`src/rtl/pulse_pkg.sv`:
```
// Shared constants, reset defaults, state enums and register-bank helpers for pulse_param_loader.
// PULSE_LOADER_CHECKSUM_EN adds the trailing CSUM byte and its frame state.
package pulse_pkg;

  localparam logic [7:0] HEADER      = 8'hA5;
  localparam logic [7:0] ADDR_PU     = 8'h00;
  localparam logic [7:0] ADDR_PER    = 8'h01;
  localparam logic [7:0] ADDR_P1WID  = 8'h02;
  localparam logic [7:0] ADDR_DEL    = 8'h03;
  localparam logic [7:0] ADDR_P2WID  = 8'h04;
  localparam logic [7:0] ADDR_NUT_W  = 8'h05;
  localparam logic [7:0] ADDR_NUT_D  = 8'h06;
  localparam logic [7:0] ADDR_CP     = 8'h07;
  localparam logic [7:0] ADDR_P_BL   = 8'h08;
  localparam logic [7:0] ADDR_BL_OFF = 8'h09;
  localparam logic [7:0] ADDR_BL     = 8'h0A;
  localparam logic [7:0] ADDR_COMMIT = 8'h0F;

  typedef enum logic [2:0] {
    ST_IDLE  = 3'd0,
    ST_ADDR  = 3'd1,
    ST_DATA  = 3'd2,
`ifdef PULSE_LOADER_CHECKSUM_EN
    ST_CSUM  = 3'd3,
`endif
    ST_APPLY = 3'd4
  } frame_state_e;

  typedef enum logic [1:0] {
    RX_IDLE  = 2'd0,
    RX_START = 2'd1,
    RX_DATA  = 2'd2,
    RX_STOP  = 2'd3
  } rx_state_e;

  typedef struct packed {
    logic        pu;
    logic [7:0]  per;
    logic [15:0] p1wid;
    logic [15:0] del;
    logic [15:0] p2wid;
    logic [31:0] nut_w;
    logic [31:0] nut_d;
    logic [7:0]  cp;
    logic [7:0]  p_bl;
    logic [15:0] p_bl_off;
    logic        bl;
  } params_t;

  // Must track the sequencer's own power-up defaults.
  localparam params_t PARAMS_RST = '{
    pu:       1'b1,
    per:      8'd1,
    p1wid:    16'd30,
    del:      16'd200,
    p2wid:    16'd30,
    nut_w:    32'd50,
    nut_d:    32'd300,
    cp:       8'd3,
    p_bl:     8'd50,
    p_bl_off: 16'd100,
    bl:       1'b1
  };

  function automatic logic addr_is_reg(input logic [7:0] addr);
    return (addr <= ADDR_BL);
  endfunction

  function automatic params_t write_field(input params_t cur, input logic [7:0] addr,
                                          input logic [31:0] data);
    params_t nxt;
    nxt = cur;
    case (addr)
      ADDR_PU:     nxt.pu       = data[0];
      ADDR_PER:    nxt.per      = data[7:0];
      ADDR_P1WID:  nxt.p1wid    = data[15:0];
      ADDR_DEL:    nxt.del      = data[15:0];
      ADDR_P2WID:  nxt.p2wid    = data[15:0];
      ADDR_NUT_W:  nxt.nut_w    = data;
      ADDR_NUT_D:  nxt.nut_d    = data;
      ADDR_CP:     nxt.cp       = data[7:0];
      ADDR_P_BL:   nxt.p_bl     = data[7:0];
      ADDR_BL_OFF: nxt.p_bl_off = data[15:0];
      ADDR_BL:     nxt.bl       = data[0];
      default:     nxt          = cur;
    endcase
    return nxt;
  endfunction

endpackage

```
`src/rtl/uart_rx.sv`:
```
// 8N1 UART receiver: 2-flop synchronizer, mid-bit sampling, stop-bit framing check.
module uart_rx #(
  parameter int unsigned CLKS_PER_BIT = 1746
) (
  input  logic       clk,
  input  logic       rst,
  input  logic       rxd,
  output logic [7:0] rx_byte,
  output logic       rx_valid,
  output logic       rx_ferr
);
  import pulse_pkg::*;

  localparam int CNT_W = $clog2(CLKS_PER_BIT);

  rx_state_e        state_q, state_d;
  logic [1:0]       sync_q, sync_d;
  logic             prev_q, prev_d;
  logic [CNT_W-1:0] cnt_q, cnt_d;
  logic [2:0]       bit_q, bit_d;
  logic [7:0]       shift_q, shift_d;
  logic             valid_q, valid_d;
  logic             ferr_q, ferr_d;

  logic rxd_s, fall_s, half_hit_s, bit_hit_s;

  assign rxd_s      = sync_q[1];
  assign fall_s     = prev_q & ~rxd_s;
  assign half_hit_s = (cnt_q == CNT_W'(CLKS_PER_BIT / 2 - 1));
  assign bit_hit_s  = (cnt_q == CNT_W'(CLKS_PER_BIT - 1));

  // State and datapath registers; line idles high out of reset.
  always_ff @(posedge clk or posedge rst) begin
    if (rst) begin
      state_q <= RX_IDLE;
      sync_q  <= 2'b11;
      prev_q  <= 1'b1;
      cnt_q   <= '0;
      bit_q   <= 3'd0;
      shift_q <= 8'h00;
      valid_q <= 1'b0;
      ferr_q  <= 1'b0;
    end else begin
      state_q <= state_d;
      sync_q  <= sync_d;
      prev_q  <= prev_d;
      cnt_q   <= cnt_d;
      bit_q   <= bit_d;
      shift_q <= shift_d;
      valid_q <= valid_d;
      ferr_q  <= ferr_d;
    end
  end

  // Next-state logic; a high line at mid start bit is treated as a glitch.
  always_comb begin
    state_d = state_q;
    case (state_q)
      RX_IDLE:  if (fall_s) state_d = RX_START; else state_d = RX_IDLE;
      RX_START: if (half_hit_s) state_d = rxd_s ? RX_IDLE : RX_DATA; else state_d = RX_START;
      RX_DATA:  if (bit_hit_s && (bit_q == 3'd7)) state_d = RX_STOP; else state_d = RX_DATA;
      RX_STOP:  if (bit_hit_s) state_d = RX_IDLE; else state_d = RX_STOP;
      default:  state_d = RX_IDLE;
    endcase
  end

  // Bit timing, LSB-first shifting and framing check.
  always_comb begin
    sync_d  = {sync_q[0], rxd};
    prev_d  = rxd_s;
    cnt_d   = cnt_q + CNT_W'(1);
    bit_d   = bit_q;
    shift_d = shift_q;
    valid_d = 1'b0;
    ferr_d  = 1'b0;
    case (state_q)
      RX_IDLE: begin
        cnt_d = '0;
        bit_d = 3'd0;
      end
      RX_START: begin
        if (half_hit_s) cnt_d = '0; else cnt_d = cnt_q + CNT_W'(1);
      end
      RX_DATA: begin
        if (bit_hit_s) begin
          cnt_d   = '0;
          shift_d = {rxd_s, shift_q[7:1]};
          bit_d   = bit_q + 3'd1;
        end else begin
          cnt_d = cnt_q + CNT_W'(1);
        end
      end
      RX_STOP: begin
        if (bit_hit_s) begin
          cnt_d   = '0;
          valid_d = rxd_s;
          ferr_d  = ~rxd_s;
        end else begin
          cnt_d = cnt_q + CNT_W'(1);
        end
      end
      default: cnt_d = '0;
    endcase
  end

  assign rx_byte  = shift_q;
  assign rx_valid = valid_q;
  assign rx_ferr  = ferr_q;

endmodule

```
`src/rtl/pulse_param_loader.sv`:
```
// UART-fed shadow/active parameter bank for the pulse sequencer; commit copies shadow to active.
// Define PULSE_LOADER_CHECKSUM_EN to require a trailing XOR checksum byte per frame.
module pulse_param_loader #(
  parameter int unsigned CLKS_PER_BIT = 1746,
  parameter int unsigned GAP_TIMEOUT  = 1048576
) (
  input  logic        clk_pll,
  input  logic        reset,
  input  logic        rxd,
  output logic        pu,
  output logic [7:0]  per,
  output logic [15:0] p1wid,
  output logic [15:0] del,
  output logic [15:0] p2wid,
  output logic [31:0] nut_w,
  output logic [31:0] nut_d,
  output logic [7:0]  cp,
  output logic [7:0]  p_bl,
  output logic [15:0] p_bl_off,
  output logic        bl,
  output logic        cmd_done,
  output logic        err
);
  import pulse_pkg::*;

  localparam int GAP_W = $clog2(GAP_TIMEOUT);

  logic [7:0] rx_byte;
  logic       rx_valid;
  logic       rx_ferr;

  frame_state_e     state_q, state_d;
  logic [7:0]       addr_q, addr_d;
  logic [31:0]      data_q, data_d;
  logic [1:0]       idx_q, idx_d;
  logic [GAP_W-1:0] gap_q, gap_d;
  params_t          shadow_q, shadow_d;
  params_t          active_q, active_d;
  logic             done_q, done_d;
  logic             err_q, err_d;
`ifdef PULSE_LOADER_CHECKSUM_EN
  logic [7:0]       csum_q, csum_d;
`endif

  logic gap_expired_s;

  uart_rx #(.CLKS_PER_BIT(CLKS_PER_BIT)) u_rx (
    .clk      (clk_pll),
    .rst      (reset),
    .rxd      (rxd),
    .rx_byte  (rx_byte),
    .rx_valid (rx_valid),
    .rx_ferr  (rx_ferr)
  );

  assign gap_expired_s = (state_q != ST_IDLE) && (state_q != ST_APPLY) && !rx_valid &&
                         (gap_q == GAP_W'(GAP_TIMEOUT - 1));

  // Frame state, assembly registers and both register banks.
  always_ff @(posedge clk_pll or posedge reset) begin
    if (reset) begin
      state_q  <= ST_IDLE;
      addr_q   <= 8'h00;
      data_q   <= 32'h0000_0000;
      idx_q    <= 2'd0;
      gap_q    <= '0;
      shadow_q <= PARAMS_RST;
      active_q <= PARAMS_RST;
      done_q   <= 1'b0;
      err_q    <= 1'b0;
`ifdef PULSE_LOADER_CHECKSUM_EN
      csum_q   <= 8'h00;
`endif
    end else begin
      state_q  <= state_d;
      addr_q   <= addr_d;
      data_q   <= data_d;
      idx_q    <= idx_d;
      gap_q    <= gap_d;
      shadow_q <= shadow_d;
      active_q <= active_d;
      done_q   <= done_d;
      err_q    <= err_d;
`ifdef PULSE_LOADER_CHECKSUM_EN
      csum_q   <= csum_d;
`endif
    end
  end

  // Frame sequencing; a framing error or gap timeout always abandons the frame.
  always_comb begin
    state_d = state_q;
    if (rx_ferr || gap_expired_s) begin
      state_d = ST_IDLE;
    end else begin
      case (state_q)
        ST_IDLE:  if (rx_valid && (rx_byte == HEADER)) state_d = ST_ADDR; else state_d = ST_IDLE;
        ST_ADDR:  if (rx_valid) state_d = ST_DATA; else state_d = ST_ADDR;
        ST_DATA: begin
          if (rx_valid && (idx_q == 2'd3)) begin
`ifdef PULSE_LOADER_CHECKSUM_EN
            state_d = ST_CSUM;
`else
            state_d = ST_APPLY;
`endif
          end else begin
            state_d = ST_DATA;
          end
        end
`ifdef PULSE_LOADER_CHECKSUM_EN
        ST_CSUM: begin
          if (rx_valid) state_d = (rx_byte == csum_q) ? ST_APPLY : ST_IDLE;
          else state_d = ST_CSUM;
        end
`endif
        ST_APPLY: state_d = ST_IDLE;
        default:  state_d = ST_IDLE;
      endcase
    end
  end

  // Byte capture, APPLY writes/commit and the done/err strobes.
  always_comb begin
    addr_d   = addr_q;
    data_d   = data_q;
    idx_d    = idx_q;
    shadow_d = shadow_q;
    active_d = active_q;
    done_d   = 1'b0;
    err_d    = rx_ferr | gap_expired_s;
    gap_d    = ((state_q == ST_IDLE) || rx_valid) ? '0 : gap_q + GAP_W'(1);
`ifdef PULSE_LOADER_CHECKSUM_EN
    csum_d   = csum_q;
`endif
    case (state_q)
      ST_IDLE: idx_d = 2'd0;
      ST_ADDR: begin
        if (rx_valid) begin
          addr_d = rx_byte;
          idx_d  = 2'd0;
`ifdef PULSE_LOADER_CHECKSUM_EN
          csum_d = rx_byte;
`endif
        end else begin
          addr_d = addr_q;
        end
      end
      ST_DATA: begin
        if (rx_valid) begin
          data_d[{idx_q, 3'b000} +: 8] = rx_byte;
          idx_d = idx_q + 2'd1;
`ifdef PULSE_LOADER_CHECKSUM_EN
          csum_d = csum_q ^ rx_byte;
`endif
        end else begin
          idx_d = idx_q;
        end
      end
`ifdef PULSE_LOADER_CHECKSUM_EN
      ST_CSUM: err_d = rx_ferr | gap_expired_s | (rx_valid && (rx_byte != csum_q));
`endif
      ST_APPLY: begin
        if (addr_q == ADDR_COMMIT) begin
          active_d = shadow_q;
          done_d   = ~err_d;
        end else if (addr_is_reg(addr_q)) begin
          shadow_d = write_field(shadow_q, addr_q, data_q);
          done_d   = ~err_d;
        end else begin
          err_d = 1'b1;
        end
      end
      default: idx_d = 2'd0;
    endcase
  end

  assign pu       = active_q.pu;
  assign per      = active_q.per;
  assign p1wid    = active_q.p1wid;
  assign del      = active_q.del;
  assign p2wid    = active_q.p2wid;
  assign nut_w    = active_q.nut_w;
  assign nut_d    = active_q.nut_d;
  assign cp       = active_q.cp;
  assign p_bl     = active_q.p_bl;
  assign p_bl_off = active_q.p_bl_off;
  assign bl       = active_q.bl;
  assign cmd_done = done_q;
  assign err      = err_q;

endmodule

```
`config.mk`:
```
export PLATFORM = asap7
export DESIGN_NAME = pulse_param_loader
export DESIGN_NICKNAME = d
export VERILOG_FILES = /design/src/rtl/pulse_pkg.sv /design/src/rtl/uart_rx.sv /design/src/rtl/pulse_param_loader.sv
export SDC_FILE = /design/constraint.sdc
export NUM_CORES = 1
export LEC_CHECK = 0
export BUFFER_PORTS_ARGS = -buffer_cell BUFx2_ASAP7_75t_R
export CORE_MARGIN = 2.5
export CORE_UTILIZATION = 40
export CORNER = WC
export CTS_CLUSTER_SIZE = 25
export DETAILED_ROUTE_END_ITERATION = 6
export SLEW_MARGIN = 15
export SYNTH_ARGS = -nofsm -noshare
export SYNTH_HDL_FRONTEND = slang
export SYNTH_SLANG_ARGS = --single-unit
```
`constraint.sdc`:
```
# times in ps, capacitances in fF
create_clock -name clk_pll -period 8190 [get_ports clk_pll]
set_clock_uncertainty 15 [all_clocks]
set_input_delay 1228.5 -clock clk_pll [delete_from_list [all_inputs] [get_ports clk_pll]]
set_output_delay 1228.5 -clock clk_pll [all_outputs]
set_load 2 [all_outputs]
```
==> results.py, run 1 <==
metrics = {
    "clock_network": {
        "cts_max_path_buffers": 3,
        "hold_buffers": 0,
        "clock_sink_count": 404,
        "clk_pin_slew_ps": 22,
        "insertion_delay_ps": 133,
        "ctsResizeCount": 0,
        "root_buffer": "BUFx8",
        "cts_tree": "done",
        "cts-htree-levels": 1,
        "numCtsBuffers": 23,
        "post-cts-setup-buffers": 0,
    },
    "layout": {
        "multi_input_area_um2": 88.88,
        "antenna_cells": 0,
        "final_cell_mix": "404 x DFFASRHQNx1, 404 x TIEHIx1, 206 x NAND2x1",
        "drive_gt1_share_pct": 26.00,
        "fillers": 3274,
        "ff_latch_area_um2": 153.1,
        "nNetsFinal": 2106,
        "fin_util_pct": 46.98,
        "syn_to_final_growth_pct": 16.00,
    },
    "floorplan": {
        "die_w_um": 30.37,
        "rows": 93,
        "die_h_um": 30.37,
        "start_util_pct": 40.50,
        "core_area_um2": 635.9,
        "ioPinCount": 159,
        "die_area_um2": 922.6,
    },
    "power_and_ir_drop": {
        "p_per_area_nw_per_um2": 220.4,
        "p_leak_nw": 3507,
        "p_total_w": 0.00006586,
        "ir_worst_vdd_mv": 0.1928,
    },
    "global_routing": {
        "overflow": 0,
        "grt_pass1_wl_mm": 8.166,
        "grt_pass1_vias": 13900,
        "track_usage_pct": 6.766,
        "grt_start_max_net_pins": 89,
    },
    "synth": {
        "yosysSeqAreaShare_pct": 59.47,
        "synth-seq-cells": 404,
        "ys_warn_count": 1,
        "syn_area_per_cell_um2": 0.1621,
        "async_flop_share_pct": 100.0,
        "synth_cells": 1589,
        "syn_area_um2": 257.5,
        "synth_cell_types": 31,
        "ys.flop_type": "DFFASRHQNx1",
    },
    "critical_path": {
        "startpoint": "reset",
        "arrival_ps": 1821,
        "max_stage_delay_ps": 157,
        "r2r_slack_ps": 7388,
        "cp.required_ps": 8269,
        "critPathMostFrequentCell": "BUFx2",
        "cp_top_family": "buffers and inverters",
        "path_cells": "BUFx2 > INVx4 > BUFx6f > BUFx5 > BUFx2",
        "crit_fanout": 73,
        "critical_path_class": "input pin to async pin",
        "reg2reg_to": "shadow_q[55]",
        "slowest_stage": "BUFx2",
        "ff2ff_path_depth": 6,
        "worst-path-buf-inv": 5,
        "cp-start-kind": "input pin",
        "r2r_start": "state_q[2]",
        "end_kind": "async pin",
    },
    "routing": {
        "num_vias": 15820,
        "postRouteAntennaNets": 0,
        "wl_per_cell_um": 2.284,
        "drc": 0,
        "drt-total-wl_mm": 5.364,
        "dr.pass1.iters": 4,
        "drtIter0Drc": 438,
        "vias_per_cell": 6.738,
    },
    "job": {
        "drv_cap": 0,
    },
    "place": {
        "io_buffer_count": 158,
        "dp_hpwl_mm": 3.754,
        "finalWeightedCongestion": 0.5355,
    },
    "sta": {
        "fmax_mhz": 574.1,
        "post-route-min-period_ps": 1742,
        "worst_slew_pin_slew_ps": 246.3,
        "final_max_slew_viol_count": 0,
        "setup_tns_ps": 0,
        "fin_crit_sh_pct": 21.27,
        "rsz0062_at_grt": "no",
        "setup_viol": 0,
        "hold_viol": 0,
        "slew_headroom_pct": 23.02,
    },
    "run_status": {
        "status": "complete, no violations",
    },
    "worst_hold_path": {
        "worstHoldStart": "u_rx.sync_q[0]",
        "worstHoldEndpoint": "u_rx.sync_q[1]",
        "hold_depth": 1,
        "hp-class": "flop to flop",
    },
}
[Yosys cell counts, drive strengths merged, types with 3 or more instances]
| cell type | number | area share [%] |
|---|---|---|
| AO21 | 8 | 0.27 |
| AND4 | 9 | 0.36 |
| OA21 | 181 | 7.2 |
| XOR2 | 3 | 0.19 |
| OR5 | 6 | 0.27 |
| OR4 | 13 | 0.53 |
| AND3 | 104 | 3.5 |
| AND2 | 123 | 4.2 |
| BUF | 96 | 2.8 |
| OR3 | 20 | 0.69 |
| OAI21 | 9 | 0.41 |
| NOR2 | 5 | 0.17 |
| AOI21 | 184 | 8.3 |
| DFFASRHQN | 404 | 59 |
| AND5 | 4 | 0.18 |
| NAND3 | 3 | 0.19 |
| OA211 | 4 | 0.18 |
| OR2 | 13 | 0.48 |
| NAND2 | 206 | 7.0 |
| INV | 186 | 3.2 |
[through the flow]
stage	area, um2	setup slack, ps	hold slack, ps	instances
finish	298.8	6448	52.51	2348
CTS	297.5	6481	52.47	2344
global route	298.8	6411	57.01	2348
global placement	288.2	6348	53.67	2307
detailed placement	288.2	6335	52.78	2307
floorplan	275.2	4336	52.23	1992
[flip-flops by register name, summed over array words and instances, names as in the netlist, 3 cells and up]
| signal | flops |
|---|---|
| u_rx.rx_byte | 8 |
| p1wid | 16 |
| p_bl_off | 16 |
| u_rx.bit_q | 3 |
| u_rx.cnt_q | 11 |
| data_q | 32 |
| gap_q | 20 |
| p_bl | 8 |
| state_q | 3 |
| p2wid | 16 |
| addr_q | 8 |
| nut_d | 32 |
| del | 16 |
| shadow_q | 154 |
| cp | 8 |
| nut_w | 32 |
| per | 8 |
[layout make-up]
type                    instances  area share, %
clock inverters                 1        0.02928
clock buffers                  36          3.084
inverters                     186          2.738
tie cells                     404          5.915
repair buffers                182          4.949
well taps                     233          2.274
multi-input cells             902          29.75
flip-flops and latches        404          51.26
[power breakdown]
part           switching [W]   total (W)  leakage [nW]  internal (W)
logic             0.00000237  0.00000570          2580   0.000000754
registers        0.000000523   0.0000267           727     0.0000254
clock network      0.0000149   0.0000335           198     0.0000184
[how the worst max path moves through the flow]
stage / end / cells after the start / slack (ps)
floorplan: bl / 1 / 4336
global placement: shadow_q[101] / 5 / 6348
detailed placement: shadow_q[98] / 5 / 6335
CTS: shadow_q[98] / 5 / 6481
global route: p2wid[2] / 5 / 6411
finish: shadow_q[101] / 5 / 6448
[metal layers]
layer | global-route usage (%) | wire length [um] | vias to the layer above
M1 | - | - | 5722
M7 | 0 | 0 | -
M4 | 1.912 | 451 | 111
M2 | 16.57 | 2194 | 9261
M5 | 0.9114 | 103 | 0
M3 | 13.61 | 2615 | 727
M6 | 0 | 0 | 0
[kinds of logic after synthesis]
group | share of synthesized area (%)
other | 0.01698
DFF | 59.47
and+or+nand+nor | 17.63
buffers and inverters | 6.007
xor gates and xnor gates | 0.3114
AOI/OAI and AO/OA | 16.57
Power figures use the tool's default switching activity.
==> run 2, diff against run 1 <==
- clock period: 8190 -> 1690 ps (I/O delays scaled with it)
==> run 2 against run 1 <==
Largest power group unchanged; final area increased by 0.11%; global-route usage grew 0.12 points; non-clock buffer count up 2; first-iteration DRC count decreased by 11%; sequential cell count did not move; via count decreased by 0.25%; clock power rose to 5.0 times the previous value; critical path depth is 1 higher; die area is the same; combinational power rose to 3.1 times the previous value; routed wire length is 1.6% higher; register-to-register slack got worse by 6500 ps.
==> results.py, run 2 (same netlist as run 1, synthesis figures left out) <==
metrics = {
    "run_status": {
        "status": "complete, no violations",
    },
    "layout": {
        "largest_reg_flops": 154,
        "fin_util_pct": 47.03,
        "antenna_cells": 0,
        "nNetsFinal": 2109,
        "fillers": 3236,
        "final_cells": 2357,
        "drive_gt1_share_pct": 26.32,
        "final_cell_mix": "404 x DFFASRHQNx1, 404 x TIEHIx1, 206 x NAND2x1",
        "syn_to_final_growth_pct": 16.13,
        "largest_register": "shadow_q",
    },
    "routing": {
        "dr_wl_m4_um": 459,
        "wl_per_cell_um": 2.313,
        "drc": 0,
        "vias_per_cell": 6.696,
        "drtIter0Drc": 390,
        "wl_m3_mm": 2.706,
        "dr.pass1.iters": 4,
        "drt-total-wl_mm": 5.452,
        "m2_length_mm": 2.181,
        "num_vias": 15780,
        "postRouteAntennaNets": 0,
    },
    "clock_network": {
        "clk_pin_slew_ps": 24,
        "cts_max_path_buffers": 3,
        "numCtsBuffers": 24,
        "cts-htree-levels": 1,
        "insertion_delay_ps": 137,
        "hold_buffers": 0,
        "ctsResizeCount": 0,
        "clock_sink_count": 404,
        "cts_tree": "done",
        "post-cts-setup-buffers": 0,
        "root_buffer": "BUFx8",
    },
    "critical_path": {
        "crit_fanout": 62,
        "arrival_ps": 839,
        "path_cells": "INVx1 > AND3x1 > AND4x1 > BUFx5 > BUFx3 > OA21x2",
        "critical_path_class": "flop to flop",
        "worst-path-buf-inv": 3,
        "r2r_start": "state_q[2]",
        "startpoint": "state_q[2]",
        "cp-start-kind": "flop",
        "cp.required_ps": 1776,
        "max_stage_delay_ps": 137,
        "slowest_stage": "BUFx3",
        "cp_top_family": "buffers and inverters",
        "end_kind": "flop",
    },
    "floorplan": {
        "ioPinCount": 159,
        "rows": 93,
        "core_area_um2": 635.9,
        "start_util_pct": 40.50,
        "die_area_um2": 922.6,
        "die_w_um": 30.37,
        "die_h_um": 30.37,
    },
    "global_routing": {
        "grt_start_max_net_pins": 105,
        "grt_pass1_vias": 13950,
        "overflow": 0,
        "grt_pass1_wl_mm": 8.283,
        "track_usage_pct": 6.889,
    },
    "worst_hold_path": {
        "worstHoldStart": "u_rx.sync_q[0]",
        "hp-class": "flop to flop",
    },
    "sta": {
        "rsz0062_at_grt": "no",
        "post-route-min-period_ps": 753.5,
        "hold_viol": 0,
        "holdWs_ps": 52.65,
        "setup_viol": 0,
        "worst_slew_pin_slew_ps": 250.1,
        "setup_tns_ps": 0,
        "fmax_mhz": 1327,
        "slew_headroom_pct": 21.84,
        "final_max_slew_viol_count": 0,
        "fin_crit_sh_pct": 44.59,
    },
    "place": {
        "dp_hpwl_mm": 3.842,
        "finalWeightedCongestion": 0.5509,
        "io_buffer_count": 158,
        "placed_cells": 2307,
    },
    "job": {
        "drv_cap": 0,
    },
    "power_and_ir_drop": {
        "p_leak_nw": 3497,
        "ir_worst_vdd_mv": 0.6347,
        "p_per_area_nw_per_um2": 1036,
    },
}
run 2: worst reg2reg max path: cells and delay by family, from the launching register on:
family	cells	stage delay (ps)
AOI/OAI and AO/OA	1	96
and+or+nand+nor	2	129
DFF	1	132
buffers and inverters	3	348
run 2: metal layers:
layer	GRT usage, %	part of all wire (%)
M2	16.66	40
M3	14.10	50
M4	1.891	8.4
M5	0.8944	1.9
M6	0	0
M7	0	0
run 2: final timing paths:
path | to | slack, ps | depth (start not counted)
max reg2reg | nut_w[23] | 936 | 6
min in group asynchronous | shadow_q[91] | 136 | 2
max | nut_w[23] | 936 | 6
max in group asynchronous | p_bl_off[5] | 1105 | 4
min | u_rx.sync_q[1] | 53 | 1
min reg2reg | u_rx.sync_q[1] | 53 | 1
run 2: metrics by stage:
stage	area, um2	total power [W]	worst slack [ps]
final	299.1	0.0003100	936.5
after global routing	299.1	0.0003207	920.1
after CTS	297.9	0.0003127	830.6
after detailed placement	288.1	0.0001468	841.5
after global placement	288.1	0.0001466	857.3
after floorplan	275.2	0.0001446	112.9
run 2: cell type report:
cell class	count	area, um2	area share, %
Sequential cell	404	153.1	51.20
Multi-Input combinational cell	902	88.88	29.72
Tie cell	404	17.67	5.908
Timing Repair Buffer	184	14.62	4.889
Clock buffer	35	8.938	2.988
Inverter	186	8.209	2.744
Tap cell	233	6.794	2.272
Clock inverter	9	0.8311	0.2779
run 2: report_power, final:
part           internal (W)  switching (W)
Sequential         0.000123     0.00000257
Combinational    0.00000363      0.0000116
Clock             0.0000885      0.0000771
Total              0.000215      0.0000913
==> run 3, diff against run 2 <==
- ABC_AREA: default -> 1
- clock period: 1690 -> 630 ps (I/O delays scaled with it)
==> run 3 against run 2 <==
Synthesized cell count rose by 10%; worst hold slack got worse by 30 ps; fmax up 37%; sequential cell count unchanged; cell count grew 7.5%; synthesized area is 5.9% higher; via count increased by 3.5%; count of clock-buffer cells in the layout shrank 4; setup slack got worse by 860 ps; routed wire length is essentially flat; global-route usage is 0.23 points lower; critical path type unchanged.
==> results.py, run 3 <==
metrics = {
    "place": {
        "finalWeightedCongestion": 0.5389,
        "dp_hpwl_mm": 3.932,
        "io_buffer_count": 158,
        "dpl_cell_area_um2": 304.6,
    },
    "synth": {
        "yosysMostFrequentCell": "DFFASRHQNx1",
        "synth_top_cell_by_area": "DFFASRHQNx1",
        "syn_area_um2": 272.7,
        "async_flop_share_pct": 100.0,
        "ys_warn_count": 1,
        "yosysSeqAreaShare_pct": 56.17,
        "ys.flop_type": "DFFASRHQNx1",
        "synth_cell_types": 31,
        "synth_cells": 1754,
        "ys_top_cells_by_count": "404 x DFFASRHQNx1, 316 x INVx1, 216 x NOR2x1, 195 x OAI21x1, 184 x AO21x1",
        "synth_top_area_share_pct": 56.17,
        "syn_area_per_cell_um2": 0.1555,
        "synth_area_leaders": "DFFASRHQNx1 56%, OAI21x1 8.3%, NOR2x1 6.9%, AO21x1 5.9%, NAND3x1 5.8%",
        "synth-seq-cells": 404,
    },
    "floorplan": {
        "die_h_um": 31.11,
        "rows": 95,
        "start_util_pct": 40.84,
        "die_w_um": 31.11,
        "core_area_um2": 667.6,
        "die_area_um2": 967.8,
        "ioPinCount": 159,
    },
    "layout": {
        "largest_reg_flops": 154,
        "largest_register": "shadow_q",
        "final_cell_mix": "404 x DFFASRHQNx1, 404 x TIEHIx1, 315 x INVx1",
        "antenna_cells": 0,
        "nNetsFinal": 2285,
        "final_area_um2": 313.9,
        "fillers": 3413,
        "syn_to_final_growth_pct": 15.11,
        "drive_gt1_share_pct": 12.68,
        "fin_util_pct": 47.01,
    },
    "global_routing": {
        "grt_pass1_vias": 14700,
        "track_usage_pct": 6.655,
        "grt_start_max_net_pins": 85,
        "grt_pass1_wl_mm": 8.442,
        "overflow": 0,
    },
    "sta": {
        "setup_tns_ps": 0,
        "post-route-min-period_ps": 551.3,
        "rsz0062_at_grt": "no",
        "setup_viol": 0,
        "fin_crit_sh_pct": 87.51,
        "worst_slew_pin_slew_ps": 242.6,
        "fmax_mhz": 1814,
        "final_max_slew_viol_count": 0,
        "hold_viol": 0,
        "slew_headroom_pct": 24.20,
    },
    "critical_path": {
        "critical_path_class": "flop to flop",
        "slowest_stage": "DFFASRHQNx1",
        "crit_fanout": 60,
        "ff2ff_path_depth": 9,
        "end_kind": "flop",
        "cp-start-kind": "flop",
        "max_stage_delay_ps": 109,
        "path_cells": "NAND2x1 > NOR2x1 > NAND2x2 > INVx2 > NAND2x2 > BUFx6f > BUFx6f > NOR2x1 > AO21x1",
        "cp.required_ps": 734,
        "arrival_ps": 655,
    },
    "routing": {
        "wl_per_cell_um": 2.152,
        "wl_m3_mm": 2.704,
        "vias_per_cell": 6.448,
        "num_vias": 16330,
        "m2_length_mm": 2.212,
        "drc": 0,
        "dr_wl_m4_um": 381,
        "dr.pass1.iters": 4,
        "postRouteAntennaNets": 0,
        "drt-total-wl_mm": 5.450,
        "drtIter0Drc": 443,
        "highest_layer": "M5",
    },
    "clock_network": {
        "insertion_delay_ps": 137,
        "numCtsBuffers": 24,
        "ctsResizeCount": 0,
        "cts_max_path_buffers": 3,
        "root_buffer": "BUFx8",
        "clock_sink_count": 404,
        "cts-htree-levels": 1,
        "post-cts-setup-buffers": 0,
        "clk_pin_slew_ps": 24,
        "cts_tree": "done",
    },
    "power_and_ir_drop": {
        "p_per_area_nw_per_um2": 2598,
        "p_leak_nw": 3178,
        "ir_worst_vdd_mv": 1.632,
    },
    "worst_hold_path": {
        "hp-class": "input pin to flop",
        "hold_depth": 4,
    },
    "run_status": {
        "status": "complete, no violations",
    },
    "job": {
        "drv_cap": 0,
    },
}
## run 3: worst paths after layout
path,from,endpoint,slack [ps]
setup / recovery,state_q[0],del[7],79
hold / removal,rxd,u_rx.sync_q[0],23
setup reg to reg,state_q[0],del[7],79
hold reg to reg,data_q[31],shadow_q[64],53
max in group asynchronous,reset,u_rx.sync_q[0],316
min in group asynchronous,reset,p1wid[8],24
## run 3: cell families after synthesis
logic type	count (synthesis)	synth area share [%]
and+or+nand+nor	521	19.87
other	1	0.01604
xor gates and xnor gates	9	0.5294
buffers and inverters	418	8.261
DFF	404	56.17
AOI/OAI and AO/OA	401	15.16
## run 3: what timing repair did
| item | in CTS | in global routing |
|---|---|---|
| hold buffers | 4 | 1 |
| setup endpoints to repair | 0 | 0 |
| hold endpoints to repair | 77 | 4 |
## run 3: through the flow
step                hold WS, ps  cells  power (W)  worst slack [ps]
global route              15.33   2533  0.0008453             53.38
CTS                       1.806   2532  0.0008215             78.40
finish                    22.61   2533  0.0008154             78.69
global placement          56.84   2489  0.0003967             98.68
floorplan                 52.23   2157  0.0003899             20.48
detailed placement        57.48   2489  0.0003970             89.58
## run 3: layout make-up
type,instances,area (um2),share of cell area (%)
inverters,317,14.39,4.585
repair buffers,200,15.82,5.040
clock buffers,31,8.252,2.629
tie cells,404,17.67,5.630
flip-flops and latches,404,153.1,48.79
well taps,238,6.940,2.211
clock inverters,8,0.6998,0.2230
multi-input cells,931,96.96,30.89
## run 3: report_power, final
| group | switching, W | internal [W] |
|---|---|---|
| Sequential | 0.00000499 | 0.000330 |
| Clock | 0.000206 | 0.000220 |
| Combinational | 0.0000387 | 0.0000131 |
| Total | 0.000249 | 0.000563 |
## run 3: layer usage
layer	track usage, %	vias to the layer above
M2	16.22	9466
M1	-	6071
M7	0	-
M5	1.065	0
M6	0	0
M3	13.54	663
M4	1.587	133
## run 3: worst max-delay path, delay by kind of cell (launching register included)
kind / cells / cell delay [ps]
AND/OR/NAND/NOR: 5 / 204
flip-flops: 1 / 109
buffers and inverters: 3 / 151
AO/OA/AOI/OAI: 1 / 40
